### src/rtl/prefix_divider8.sv
// prefix_divider8 -- sequential 8-bit unsigned restoring divider.
//
// Produces one quotient bit per clock. Each trial subtraction is formed by
// a parallel-prefix (Kogge-Stone) adder as S + ~D + 1. The divider is
// controlled by a start/done handshake.
//
// Ports:
//   clk          rising-edge clock
//   reset        asynchronous active-high reset to IDLE
//   start        request a division (sampled on the rising edge)
//   dividend     unsigned dividend, captured on an accepted start
//   divisor      unsigned divisor, captured on an accepted start
//   busy         high while iterating
//   done         one-cycle pulse marking valid results
//   quotient     result quotient, held until the next accepted start
//   remainder    result remainder, held until the next accepted start
//   div_by_zero  set with done when the divisor was zero

// prefixAdder -- 8-bit Kogge-Stone adder with a generate/propagate carry-in
// slot at position -1.
//
// Ports:
//   ai, bi     addend bits
//   g_minus1   generate of position -1 (acts as carry-in)
//   p_minus1   propagate of position -1
//   sum        8-bit sum
//   cout       carry out of bit 7
module prefixAdder (
  input  logic [7:0] ai,
  input  logic [7:0] bi,
  input  logic       g_minus1,
  input  logic       p_minus1,
  output logic [7:0] sum,
  output logic       cout
);

  logic [7:0] halfSum;
  logic [8:0] gen;
  logic [8:0] prop;
  logic [8:0] genNext;
  logic [8:0] propNext;

  assign halfSum = ai ^ bi;

  // Prefix tree over nine positions. Index 0 holds position -1, so after the
  // last level gen[j] is the carry into bit j and gen[8] is the carry out.
  always_comb begin
    gen      = {ai & bi, g_minus1};
    prop     = {halfSum, p_minus1};
    genNext  = gen;
    propNext = prop;
    for (int d = 1; d < 9; d = d * 2) begin
      genNext  = gen;
      propNext = prop;
      for (int j = d; j < 9; j++) begin
        genNext[j]  = gen[j] | (prop[j] & gen[j-d]);
        propNext[j] = prop[j] & prop[j-d];
      end
      gen  = genNext;
      prop = propNext;
    end
  end

  assign sum  = halfSum ^ gen[7:0];
  assign cout = gen[8];

endmodule

module prefix_divider8 (
  input  logic       clk,
  input  logic       reset,
  input  logic       start,
  input  logic [7:0] dividend,
  input  logic [7:0] divisor,
  output logic       busy,
  output logic       done,
  output logic [7:0] quotient,
  output logic [7:0] remainder,
  output logic       div_by_zero
);

  typedef enum logic [1:0] {
    IDLE = 2'd0,
    RUN  = 2'd1,
    DONE = 2'd2
  } state_t;

  state_t     state_q, state_d;
  logic [2:0] count_q, count_d;
  // Partial remainder kept as 8 bits: it is always below the divisor, so
  // its ninth bit is zero between iterations.
  logic [7:0] pRem_q, pRem_d;
  logic [7:0] qReg_q, qReg_d;
  logic [7:0] dReg_q, dReg_d;
  logic [7:0] quot_q, quot_d;
  logic [7:0] rem_q, rem_d;
  logic       dbz_q, dbz_d;

  logic [8:0] shifted;
  logic [7:0] trialSum;
  logic       trialCout;
  logic       noBorrow;
  logic [7:0] iterP;
  logic [7:0] iterQ;

  // Trial subtraction S - D as S + ~D + 1. The carry-in comes from the
  // generate slot at position -1.
  prefixAdder uTrialAdd (
    .ai       (shifted[7:0]),
    .bi       (~dReg_q),
    .g_minus1 (1'b1),
    .p_minus1 (1'b0),
    .sum      (trialSum),
    .cout     (trialCout)
  );

  // One restoring iteration. If S[8] is set, S >= 256 > D, so the subtraction
  // cannot borrow. On a borrow S[8] is zero, so keeping only S[7:0] is exact.
  always_comb begin
    shifted  = {pRem_q, qReg_q[7]};
    noBorrow = shifted[8] | trialCout;
    iterP    = noBorrow ? trialSum : shifted[7:0];
    iterQ    = {qReg_q[6:0], noBorrow};
  end

  always_ff @(posedge clk or posedge reset) begin
    if (reset) begin
      state_q <= IDLE;
      count_q <= 3'd0;
      pRem_q  <= 8'd0;
      qReg_q  <= 8'd0;
      dReg_q  <= 8'd0;
      quot_q  <= 8'd0;
      rem_q   <= 8'd0;
      dbz_q   <= 1'b0;
    end else begin
      state_q <= state_d;
      count_q <= count_d;
      pRem_q  <= pRem_d;
      qReg_q  <= qReg_d;
      dReg_q  <= dReg_d;
      quot_q  <= quot_d;
      rem_q   <= rem_d;
      dbz_q   <= dbz_d;
    end
  end

  // Next-state logic. A start is honoured in IDLE and in DONE, which allows
  // back-to-back operations. A start during RUN is ignored.
  // Results update only on entry to DONE. Otherwise the previous result is held.
  always_comb begin
    state_d = state_q;
    count_d = count_q;
    pRem_d  = pRem_q;
    qReg_d  = qReg_q;
    dReg_d  = dReg_q;
    quot_d  = quot_q;
    rem_d   = rem_q;
    dbz_d   = dbz_q;
    unique case (state_q)
      IDLE, DONE: begin
        if (start) begin
          if (divisor != 8'd0) begin
            state_d = RUN;
            qReg_d  = dividend;
            pRem_d  = 8'd0;
            dReg_d  = divisor;
            count_d = 3'd0;
            dbz_d   = 1'b0;
          end else begin
            state_d = DONE;
            quot_d  = 8'hFF;
            rem_d   = dividend;
            dbz_d   = 1'b1;
          end
        end else if (state_q == DONE) begin
          state_d = IDLE;
        end
      end
      RUN: begin
        pRem_d  = iterP;
        qReg_d  = iterQ;
        count_d = count_q + 3'd1;
        if (count_q == 3'd7) begin
          state_d = DONE;
          quot_d  = iterQ;
          rem_d   = iterP;
        end
      end
      default: state_d = IDLE;
    endcase
  end

  assign busy        = (state_q == RUN);
  assign done        = (state_q == DONE);
  assign quotient    = quot_q;
  assign remainder   = rem_q;
  assign div_by_zero = dbz_q;

endmodule

### config.mk
export PLATFORM = ihp-sg13g2
export DESIGN_NAME = prefix_divider8
export DESIGN_NICKNAME = d
export VERILOG_FILES = /design/src/rtl/prefix_divider8.sv
export SDC_FILE = /design/constraint.sdc
export NUM_CORES = 1
export LEC_CHECK = 0
export ABC_AREA = 1
export BUFFER_PORTS_ARGS = -buffer_cell sg13g2_buf_1
export CORE_MARGIN = 20
export CORE_UTILIZATION = 50
export CTS_CLUSTER_SIZE = 8
export DETAILED_ROUTE_END_ITERATION = 16
export PLACE_DENSITY = 0.76
export SYNTH_ARGS = -nofsm -noshare
export SYNTH_HDL_FRONTEND = slang
export SYNTH_HIERARCHICAL = 1
export SYNTH_SLANG_ARGS = --single-unit
### constraint.sdc
create_clock -name clk -period 2.3 [get_ports clk]
set_clock_uncertainty 0.1 [all_clocks]
set_input_delay 0.115 -clock clk [delete_from_list [all_inputs] [get_ports clk]]
set_output_delay 0.115 -clock clk [all_outputs]
set_load 0.01 [all_outputs]
==> run summary, run 1 <==
status - completed
DR iter-0 viols - 77
end of the critical path - remainder[3]$_DFFE_PP0P_
Avg Inst Size Synth - 14.5 sq um
Antenna Violating Nets Remaining - 0
grt Metal4 use - 0.0513%
largest net degree at the start of global routing - 9
Via Count - 2145
Slew HR - 90.6%
post_cts resized - 0
Worst-Margin Slew - 0.236 ns
diodes inserted - 0
WP data arrival - 1.87 ns
switch share - 32.6%
die boundary width - 136 microns
type of origin of the critical path - flip-flop
area of the core - 8710 sq um
CTS Sinks - 46
CP Capture Type - flip-flop
final setup violation count - 0
vias per cell - 5.47
beginning of the critical path - dReg_q[0]$_DFFE_PP0P_
Critical Path Fanout Max - 8
worst hold path class - primary input to asynchronous set/reset pin
Die Y - 136 microns
GR Util Metal3 - 10.0%
final setup margin - 0.440 ns
Final Critical Period - 1.86 ns
Critical Path RT - 2.31 ns
GR peak layer - Metal2
total gr overflow - 0
max-fanout violation count - 0
Comb power frac - 43.1%
Clock transition at path regs - 0.05 ns
Max VDD drop - 0.0121 V
RSZ-0062 raised after global routing - false
RePlAce Congestion - 0.502
GR Util Metal2 - 15.9%
P&R area growth vs syn - 12.4%
Initial Utilization - 53.5%
Hold Vio Cnt, Final - 0
R2R Path End - remainder[3]$_DFFE_PP0P_
first-pass GRT wire length - 13.0 mm
clock buffer depth - 2
CTS root buf - buf_4
flop2flop setup slack - 0.44 ns
clock share of power - 8.8%
MaxCap Viol Count - 0
H-tree depth - 3
final-report max-slew violation count - 0
WL Metal4 - 184 microns
CTS Buf Count - 9
worst reg-to-reg path cell count - 22
vias in the first global route - 2235
Mapped Cells - 321
die area - 18600 sq um
std cell rows - 24
dpl ws - 0.461 ns
# hold bufs at CTS - 8
WS Path Type - flip-flop to flip-flop
sequential share of power - 48.1%
Final Cycle Share - 80.8%
I/O pin cnt - 38
worst skew pair latency - 0.23 ns
Peak Freq - 538 MHz
Fin Setup TNS - 0 ns
R2R Path Start - dReg_q[0]$_DFFE_PP0P_
n_taps - 0
dpl cell area - 4960 sq um
Finished Cell Area - 5230 sq um
Metal3 routed WL - 3.67 mm
CTS tree - done
share of layout cells above drive strength 1 - 9.44%
Pwr Total - 0.00370 W
# DRC - 0
GRT Overall Usage - 6.32%
Cell Area, Synth - 4660 sq um
drt wl/cell - 20.6 microns
syn nets - 340
Metal2 Wirelength - 4.21 mm
# nets final - 411
DR pass1 iterations - 4
P_sw - 0.00121 W
total wire length - 8.06 mm
Port Buf Inserts - 37
Syn. warnings - 4
Util after Layout - 60.1%
Leakage - 242 nW
initial antenna violation count - 0
Int Pwr - 0.00249 W
power per cell area - 707 nW/um^2
Post-CTS Setup Bufs - 0
Post-DP HPWL - 6.33 mm
==> how the worst min path moves through the flow <==
stage | slack (ns) | start | endpoint
global route | 0.07 | start | div_by_zero$_DFFE_PP0P_
detailed placement | 0.19 | quotient[2]$_DFFE_PP0P_ | quotient[2]$_DFFE_PP0P_
CTS | 0.07 | reset | dReg_q[1]$_DFFE_PP0P_
global placement | 0.18 | quotient[4]$_DFFE_PP0P_ | quotient[4]$_DFFE_PP0P_
finish | 0.08 | reset | dReg_q[1]$_DFFE_PP0P_
floorplan | 0.11 | divisor[0] | dReg_q[0]$_DFFE_PP0P_
==> state kept, by name, summed over array words and instances, names as in the netlist <==
name,count
count_q,3
dReg_q,8
div_by_zero,1
pRem_q,8
qReg_q,8
quotient,8
remainder,8
state_q,2
==> through the flow <==
step	cells	hold slack, ns
final	392	0.0756
after global routing	392	0.0682
after CTS	392	0.0699
after detailed placement	373	0.187
after global placement	373	0.183
after floorplan	321	0.114
==> cell type report <==
type                       instances  area [sq um]
clock buffer                       9           131
fill                             486          3480
sequential                        46          2250
clock inverter                     2          10.9
inverter                          17           102
timing repair buffer              73           604
tie                                1          7.26
multi-input combinational        244          2120
==> layer usage <==
metal   share of wire, %  up-vias
Metal4               2.3        0
Metal2                52      926
Metal1                 -     1190
Metal5                 0        -
Metal3                46       29
==> cells in the final DEF (no fill, tap or decap) <==
master and n:
dfrbpq_1 46, dlygate4sd3_1 8, xor2_1 8, nor2b_1 13, nand2_2 15, a21oi_1 3
nand2b_2 1, inv_4 1, buf_4 9, tiehi 1, nor2_1 15, nand3b_1 1
nor2b_2 2, nand2_1 99, xnor2_1 3, nand3_1 33, inv_1 16, o21ai_1 12
nor2_2 4, or2_2 1, or2_1 2, nand2b_1 9, a21oi_2 1, nor3_1 8
and2_1 14, inv_2 2, buf_2 1, buf_1 64
==> critical path, stage by stage (launching register included) <==
cell	delay, ns
dfrbpq_1	0.17
inv_1	0.06
nor2_2	0.04
o21ai_1	0.13
nand2_1	0.10
nand2_2	0.05
nand2_2	0.05
nand2_2	0.05
nand2_2	0.05
nand2_2	0.04
nand2_2	0.05
nand2_2	0.05
nand2_2	0.07
nand2_2	0.05
nand2_2	0.05
a21oi_2	0.06
nor2_2	0.06
nor2_2	0.07
buf_1	0.16
nand2_1	0.10
nand3_1	0.07
nand2_1	0.06
nand2_1	0.04
==> power by group through the flow <==
| stage | logic (W) | clock network [W] | registers [W] |
|---|---|---|---|
| finish | 0.00160 | 0.000325 | 0.00178 |
| global route | 0.00180 | 0.000362 | 0.00181 |
| CTS | 0.00161 | 0.000332 | 0.00178 |
| detailed placement | 0.00160 | 0 | 0.00180 |
| global placement | 0.00157 | 0 | 0.00178 |
| floorplan | 0.00126 | 0 | 0.00178 |
(Power assumes the default switching activity.)
==> run 2, diff against run 1 <==
Clock period 2.3 ns to 1.9 ns, I/O delays scaled along.
==> run 2 against run 1 <==
  * Clock power rose by 20%
  * Critical path depth did not move
  * Largest power group unchanged
  * Setup slack got worse by 0.30 ns
  * Sequential share of layout area fell by 0.21 points
  * Non-clock buffer count rose by 1
==> run summary, run 2 (synthesis gave the netlist of run 1 again) <==
status - completed (unchanged)
# nets final - 412 (was 411)
Worst-Margin Slew - 0.277 ns (was 0.236 ns)
CTS tree - done (unchanged)
first-pass GRT wire length - 12.6 mm (was 13.0 mm)
total gr overflow - 0 (unchanged)
final-report max-slew violation count - 0 (unchanged)
Layout fillers - 479 (was 486)
flop2flop setup slack - 0.14 ns (was 0.44 ns)
commonest cells after routing, fill and taps aside - 98 x nand2_1, 64 x buf_1, 44 x dfrbpq_1 (was 99 x nand2_1, 64 x buf_1, 46 x dfrbpq_1)
MaxCap Viol Count - 0 (unchanged)
initial antenna violation count - 0 (unchanged)
worst reg-to-reg path cell count - 22 (unchanged)
area of the core - 8710 sq um (unchanged)
WP data arrival - 1.77 ns (was 1.87 ns)
final setup violation count - 0 (unchanged)
drt wl/cell - 20.3 microns (was 20.6 microns)
Leakage - 241 nW (was 242 nW)
RePlAce Congestion - 0.504 (was 0.502)
die area - 18600 sq um (unchanged)
Via Count - 2141 (was 2145)
CTS Sinks - 46 (unchanged)
WS Path Type - flip-flop to flip-flop (unchanged)
max-fanout violation count - 0 (unchanged)
Fin Setup TNS - 0 ns (unchanged)
WL Metal4 - 234 microns (was 184 microns)
Post-DP HPWL - 6.16 mm (was 6.33 mm)
hold path cells - 3
Critical Path Fanout Max - 5 (was 8)
Initial Utilization - 53.5% (unchanged)
largest net degree at the start of global routing - 9 (unchanged)
diodes inserted - 0 (unchanged)
area of the multi-input gates - 2130 sq um (was 2120 sq um)
type of origin of the critical path - flip-flop (unchanged)
worst skew pair latency - 0.23 ns (about the same)
Slew HR - 89.0% (was 90.6%)
GRT Overall Usage - 6.15% (was 6.32%)
power per cell area - 863 nW/um^2 (was 707 nW/um^2)
CP Capture Type - flip-flop (unchanged)
# DRC - 0 (unchanged)
DR pass1 iterations - 4 (unchanged)
hold path start - start
CTS Buf Count - 9 (unchanged)
highest metal layer with signal wires - Metal4 (unchanged)
Metal3 routed WL - 3.54 mm (was 3.67 mm)
CTS root buf - buf_4 (unchanged)
Die Y - 136 microns (unchanged)
commonest non-fill, non-tap cell in the layout - nand2_1 (unchanged)
Final Cycle Share - 92.4% (was 80.8%)
share of layout cells above drive strength 1 - 10.9% (was 9.44%)
n_taps - 0 (unchanged)
Hold Vio Cnt, Final - 0 (unchanged)
Port Buf Inserts - 37 (unchanged)
Critical Path RT - 1.91 ns (was 2.31 ns)
Metal2 Wirelength - 4.19 mm (was 4.21 mm)
Non-Filler Instances - 393 (was 392)
Max VDD drop - 0.0107 V (was 0.0121 V)
Clock transition at path regs - 0.05 ns (about the same)
R2R Path End - remainder[0]$_DFFE_PP0P_ (was remainder[3]$_DFFE_PP0P_)
vias per cell - 5.45 (was 5.47)
Antenna Violating Nets Remaining - 0 (unchanged)
die boundary width - 136 microns (unchanged)
DR iter-0 viols - 98 (was 77)
worst hold path class - primary input to flip-flop (was primary input to asynchronous set/reset pin)
Peak Freq - 570 MHz (was 538 MHz)
total wire length - 7.97 mm (was 8.06 mm)
R2R Path Start - dReg_q[0]$_DFFE_PP0P_ (unchanged)
P&R area growth vs syn - 13.1% (was 12.4%)
Sequential Area - 2260 sq um (was 2250 sq um)
worst hold endpoint - div_by_zero$_DFFE_PP0P_
Inst Count DP - 373 (unchanged)
Final Critical Period - 1.76 ns (was 1.86 ns)
std cell rows - 24 (unchanged)
H-tree depth - 3 (unchanged)
vias in the first global route - 2163 (was 2235)
clock buffer depth - 2 (unchanged)
I/O pin cnt - 38 (unchanged)
## run 2: routing by layer
layer / global-route usage [%] / up-vias
Metal1: - / 1191
Metal2: 15.3 / 910
Metal3: 9.85 / 40
Metal4: 0.103 / 0
Metal5: 0 / -
## run 2: how the worst max path moves through the flow
| stage | slack [ns] | from | depth (start not counted) | to |
|---|---|---|---|---|
| final | 0.14 | dReg_q[0]$_DFFE_PP0P_ | 22 | remainder[0]$_DFFE_PP0P_ |
| after floorplan | 0.31 | dReg_q[0]$_DFFE_PP0P_ | 21 | remainder[3]$_DFFE_PP0P_ |
| after global placement | 0.16 | dReg_q[0]$_DFFE_PP0P_ | 22 | remainder[0]$_DFFE_PP0P_ |
| after CTS | 0.06 | dReg_q[1]$_DFFE_PP0P_ | 21 | remainder[0]$_DFFE_PP0P_ |
| after global routing | -0.005 | dReg_q[1]$_DFFE_PP0P_ | 21 | remainder[1]$_DFFE_PP0P_ |
| after detailed placement | 0.09 | dReg_q[1]$_DFFE_PP0P_ | 21 | remainder[0]$_DFFE_PP0P_ |
## run 2: what timing repair did
| item | in CTS | in global routing |
|---|---|---|
| hold buffers | 8 | 0 |
| setup buffers | 0 | 1 |
| endpoints found under the setup margin | 0 | 15 |
| resized for setup | 0 | 8 |
| endpoints found under the hold margin | 8 | 0 |
## run 2: power breakdown
part           internal (W)  switching [W]
Sequential          0.00198       0.000178
Clock              0.000177       0.000212
Combinational      0.000910        0.00109
## run 2: critical path, stage by stage, from the launching register on
cell      delay [ns]
dfrbpq_1        0.18
inv_2           0.04
nor2_2          0.03
o21ai_1         0.13
nand2_1         0.09
nand2_2         0.05
nand2_2         0.05
nand2_2         0.05
nand2_2         0.05
nand2_2         0.05
nand2_2         0.05
nand2_2         0.05
nand2_2         0.06
nand2_2         0.05
nand2_2         0.05
a21oi_2         0.06
nor2_2          0.05
nor2_2          0.12
buf_8           0.11
nand2_1         0.06
nand3_1         0.06
nand2_1         0.06
nand2_1         0.04
## run 2: area by class of cell
type / instances / share of cell area, %
Sequential cell: 46 / 42.9
Tie cell: 1 / 0.138
Clock inverter: 2 / 0.207
Multi-Input combinational cell: 244 / 40.4
Timing Repair Buffer: 74 / 11.9
Clock buffer: 9 / 2.48
Inverter: 17 / 2.00
## run 2: through the flow
step / utilization [%] / worst slack (ns) / total power [W] / hold WS (ns) / area [sq um]
floorplan: - / 0.311 / 0.00369 / 0.0944 / 4660
global placement: 56.9 / 0.157 / 0.00405 / 0.165 / 4960
detailed placement: 56.9 / 0.0898 / 0.00411 / 0.170 / 4960
CTS: 60.1 / 0.0649 / 0.00452 / 0.0312 / 5230
global route: 60.5 / -0.00496 / 0.00486 / 0.0172 / 5270
finish: 60.5 / 0.145 / 0.00455 / 0.0425 / 5270
==> run 3, diff against run 2 <==
Settings changed: ABC_AREA 1 to not set, PLACE_DENSITY 0.76 to 0.83.
==> run 3 against run 2 <==
  * Sequential power barely moved
  * Critical path depth fell by 11
  * Non-clock buffer count rose by 10
  * Count of clock-buffer cells in the layout did not move
  * Utilization fell by 0.22 points
  * Via count rose by 3.6%
  * Global-route usage rose by 0.15 points
  * First-iteration DRC count fell by 5.1%
  * Synthesized cell count fell by 11%
  * Total power rose by 6.5%
  * Critical endpoint is now remainder[3]$_DFFE_PP0P_
==> run summary, run 3 <==
total wire length - 8.56 mm (was 7.97 mm)
Cell Area, Synth - 4830 sq um (was 4660 sq um)
type of origin of the critical path - flip-flop (unchanged)
Die Y - 138 microns (was 136 microns)
delay-heaviest family, CP - compound AO/OA/AOI/OAI gates (was simple AND/OR/NAND/NOR gates)
final-report max-slew violation count - 0 (unchanged)
Max VDD drop - 0.0121 V (was 0.0107 V)
flop2flop setup slack - 0.12 ns (was 0.14 ns)
Initial Utilization - 52.2% (was 53.5%)
crit-path cells - inv_1 > a21o_1 > a221oi_1 > nand2_1 > a221oi_1 > nor3_1 > nor2_2 > buf_8 > mux2_1 > mux2_1 > mux2_2 (was inv_2 > nor2_2 > o21ai_1 > nand2_1 > nand2_2 > nand2_2 > nand2_2 > nand2_2 > nand2_2 > nand2_2 > nand2_2 > nand2_2 > nand2_2 > nand2_2 > a21oi_2 > nor2_2 > nor2_2 > buf_8 > nand2_1 > nand3_1 > nand2_1 > nand2_1)
Peak Freq - 563 MHz (was 570 MHz)
final setup violation count - 0 (unchanged)
RePlAce Congestion - 0.483 (was 0.504)
Metal3 routed WL - 3.31 mm (was 3.54 mm)
status - completed (unchanged)
Critical Path Fanout Max - 8 (was 5)
CTS tree - done (unchanged)
# nets final - 388 (was 412)
P&R area growth vs syn - 15.5% (was 13.1%)
commonest non-fill, non-tap cell in the layout - buf_1 (was nand2_1)
CP Capture Type - flip-flop (unchanged)
Fin Setup TNS - 0 ns (unchanged)
beginning of the critical path - dReg_q[1]$_DFFE_PP0P_ (was dReg_q[0]$_DFFE_PP0P_)
Avg Inst Size Synth - 16.9 sq um (was 14.5 sq um)
Inst Count DP - 343 (was 373)
CTS Sinks - 46 (unchanged)
Critical Path RT - 1.91 ns (about the same)
Antenna Violating Nets Remaining - 0 (unchanged)
Via Count - 2218 (was 2141)
vias per cell - 6.01 (was 5.45)
CTS Buf Count - 9 (unchanged)
initial antenna violation count - 0 (unchanged)
GRT Overall Usage - 6.30% (was 6.15%)
worst reg-to-reg path cell count - 11 (was 22)
max-fanout violation count - 0 (unchanged)
Non-Filler Instances - 369 (was 393)
Worst path max stage delay - 0.18 ns (about the same)
share of layout cells above drive strength 1 - 6.78% (was 10.9%)
hold path start - dividend[6] (was start)
n_taps - 0 (unchanged)
first-pass GRT wire length - 13.8 mm (was 12.6 mm)
std cell rows - 25 (was 24)
WL Metal4 - 223 microns (was 234 microns)
Layout fillers - 483 (was 479)
worst hold path class - primary input to flip-flop (unchanged)
die boundary width - 138 microns (was 136 microns)
Metal2 Wirelength - 5.01 mm (was 4.19 mm)
Mapped Cells - 285 (was 321)
commonest cells after routing, fill and taps aside - 64 x buf_1, 46 x dfrbpq_1, 44 x nand2_1 (was 98 x nand2_1, 64 x buf_1, 44 x dfrbpq_1)
Clock transition at path regs - 0.04 ns (was 0.05 ns)
worst hold endpoint - qReg_q[6]$_DFFE_PP0P_ (was div_by_zero$_DFFE_PP0P_)
DR iter-0 viols - 93 (was 98)
Leakage - 262 nW (was 241 nW)
vias in the first global route - 2256 (was 2163)
largest net degree at the start of global routing - 9 (unchanged)
Post-DP HPWL - 6.70 mm (was 6.16 mm)
clock buffer depth - 2 (unchanged)
Final Critical Period - 1.78 ns (was 1.76 ns)
drt wl/cell - 23.2 microns (was 20.3 microns)
RSZ-0062 raised after global routing - false
die area - 19100 sq um (was 18600 sq um)
worst skew pair latency - 0.23 ns (about the same)
slowest CP cell - dfrbpq_1 (unchanged)
R2R Path End - remainder[3]$_DFFE_PP0P_ (was remainder[0]$_DFFE_PP0P_)
Hold Vio Cnt, Final - 0 (unchanged)
CP bufs+invs - 2 (unchanged)
hold path cells - 3 (unchanged)
# DRC - 0 (unchanged)
WS Path Type - flip-flop to flip-flop (unchanged)
Post-CTS Setup Bufs - 0 (unchanged)
area of the core - 9250 sq um (was 8710 sq um)
Slew HR - 82.2% (was 89.0%)
DR pass1 iterations - 4 (unchanged)
total gr overflow - 0 (unchanged)
I/O pin cnt - 38 (unchanged)
R2R Path Start - dReg_q[1]$_DFFE_PP0P_ (was dReg_q[0]$_DFFE_PP0P_)
WP data arrival - 1.79 ns (was 1.77 ns)
Worst-Margin Slew - 0.447 ns (was 0.277 ns)
Port Buf Inserts - 37 (unchanged)
Syn. warnings - 4 (unchanged)
power per cell area - 868 nW/um^2 (was 863 nW/um^2)
CTS root buf - buf_4 (unchanged)
MaxCap Viol Count - 0 (unchanged)
diodes inserted - 0 (unchanged)
Final Cycle Share - 93.5% (was 92.4%)
H-tree depth - 3 (unchanged)
## run 3: cell count changes in the layout (fill, tap and decap cells not counted), sizes merged, moves of 7 or more
cell / change
a22oi: +9
nor2: -9
a21oi: +14
nand3: -27
xnor2: +8
dlygate4sd3: +7
nor2b: -13
and2: -13
o21ai: +12
mux2: +33
nand2: -70
## run 3: area by class of cell
type / count / area, sq um / area share (%)
clock inverter: 2 / 10.9 / 0.195
inverter: 21 / 120 / 2.15
sequential: 46 / 2250 / 40.4
multi-input combinational: 202 / 2250 / 40.4
timing repair buffer: 84 / 775 / 13.9
tie: 5 / 36.3 / 0.651
clock buffer: 9 / 131 / 2.34
## run 3: repair_timing
item / 4_1_cts / 5_1_grt
endpoints found under the hold margin: 15 / 0
endpoints found under the setup margin: 0 / 7
hold buffers: 15 / 0
resized for setup: 0 / 1
## run 3: how the worst max path moves through the flow
| stage | to | slack (ns) | depth (start not counted) |
|---|---|---|---|
| floorplan | remainder[3]$_DFFE_PP0P_ | 0.16 | 11 |
| global placement | remainder[3]$_DFFE_PP0P_ | 0.13 | 11 |
| detailed placement | remainder[3]$_DFFE_PP0P_ | 0.06 | 11 |
| CTS | remainder[3]$_DFFE_PP0P_ | 0.05 | 11 |
| global route | remainder[5]$_DFFE_PP0P_ | 0.004 | 11 |
| finish | remainder[3]$_DFFE_PP0P_ | 0.12 | 11 |
## run 3: report_power, final
group	switching, W	total, W	internal (W)
combinational	0.00116	0.00231	0.00115
sequential	0.000190	0.00216	0.00197
clock	0.000204	0.000381	0.000177
## run 3: stage by stage
stage	hold slack (ns)	setup slack (ns)	total power (W)	instance area (sq um)	util (%)
detailed placement	0.175	0.0591	0.00444	5190	56.0
global placement	0.174	0.127	0.00434	5190	56.0
CTS	0.0101	0.0496	0.00484	5570	60.2
global route	0.0228	0.00396	0.00514	5580	60.3
floorplan	0.0906	0.161	0.00390	4860	-
finish	0.0211	0.124	0.00484	5580	60.3
## run 3: tightest hold or removal path, delay by kind of cell
family          cells  cell delay, ns
compound gates      2            0.15
buf+inv             1            0.07
## run 3: metal layers
| layer | track usage, % | part of all wire [%] |
|---|---|---|
| Metal5 | 0 | 0.16 |
| Metal4 | 0 | 2.6 |
| Metal3 | 8.70 | 39 |
| Metal2 | 17.7 | 59 |
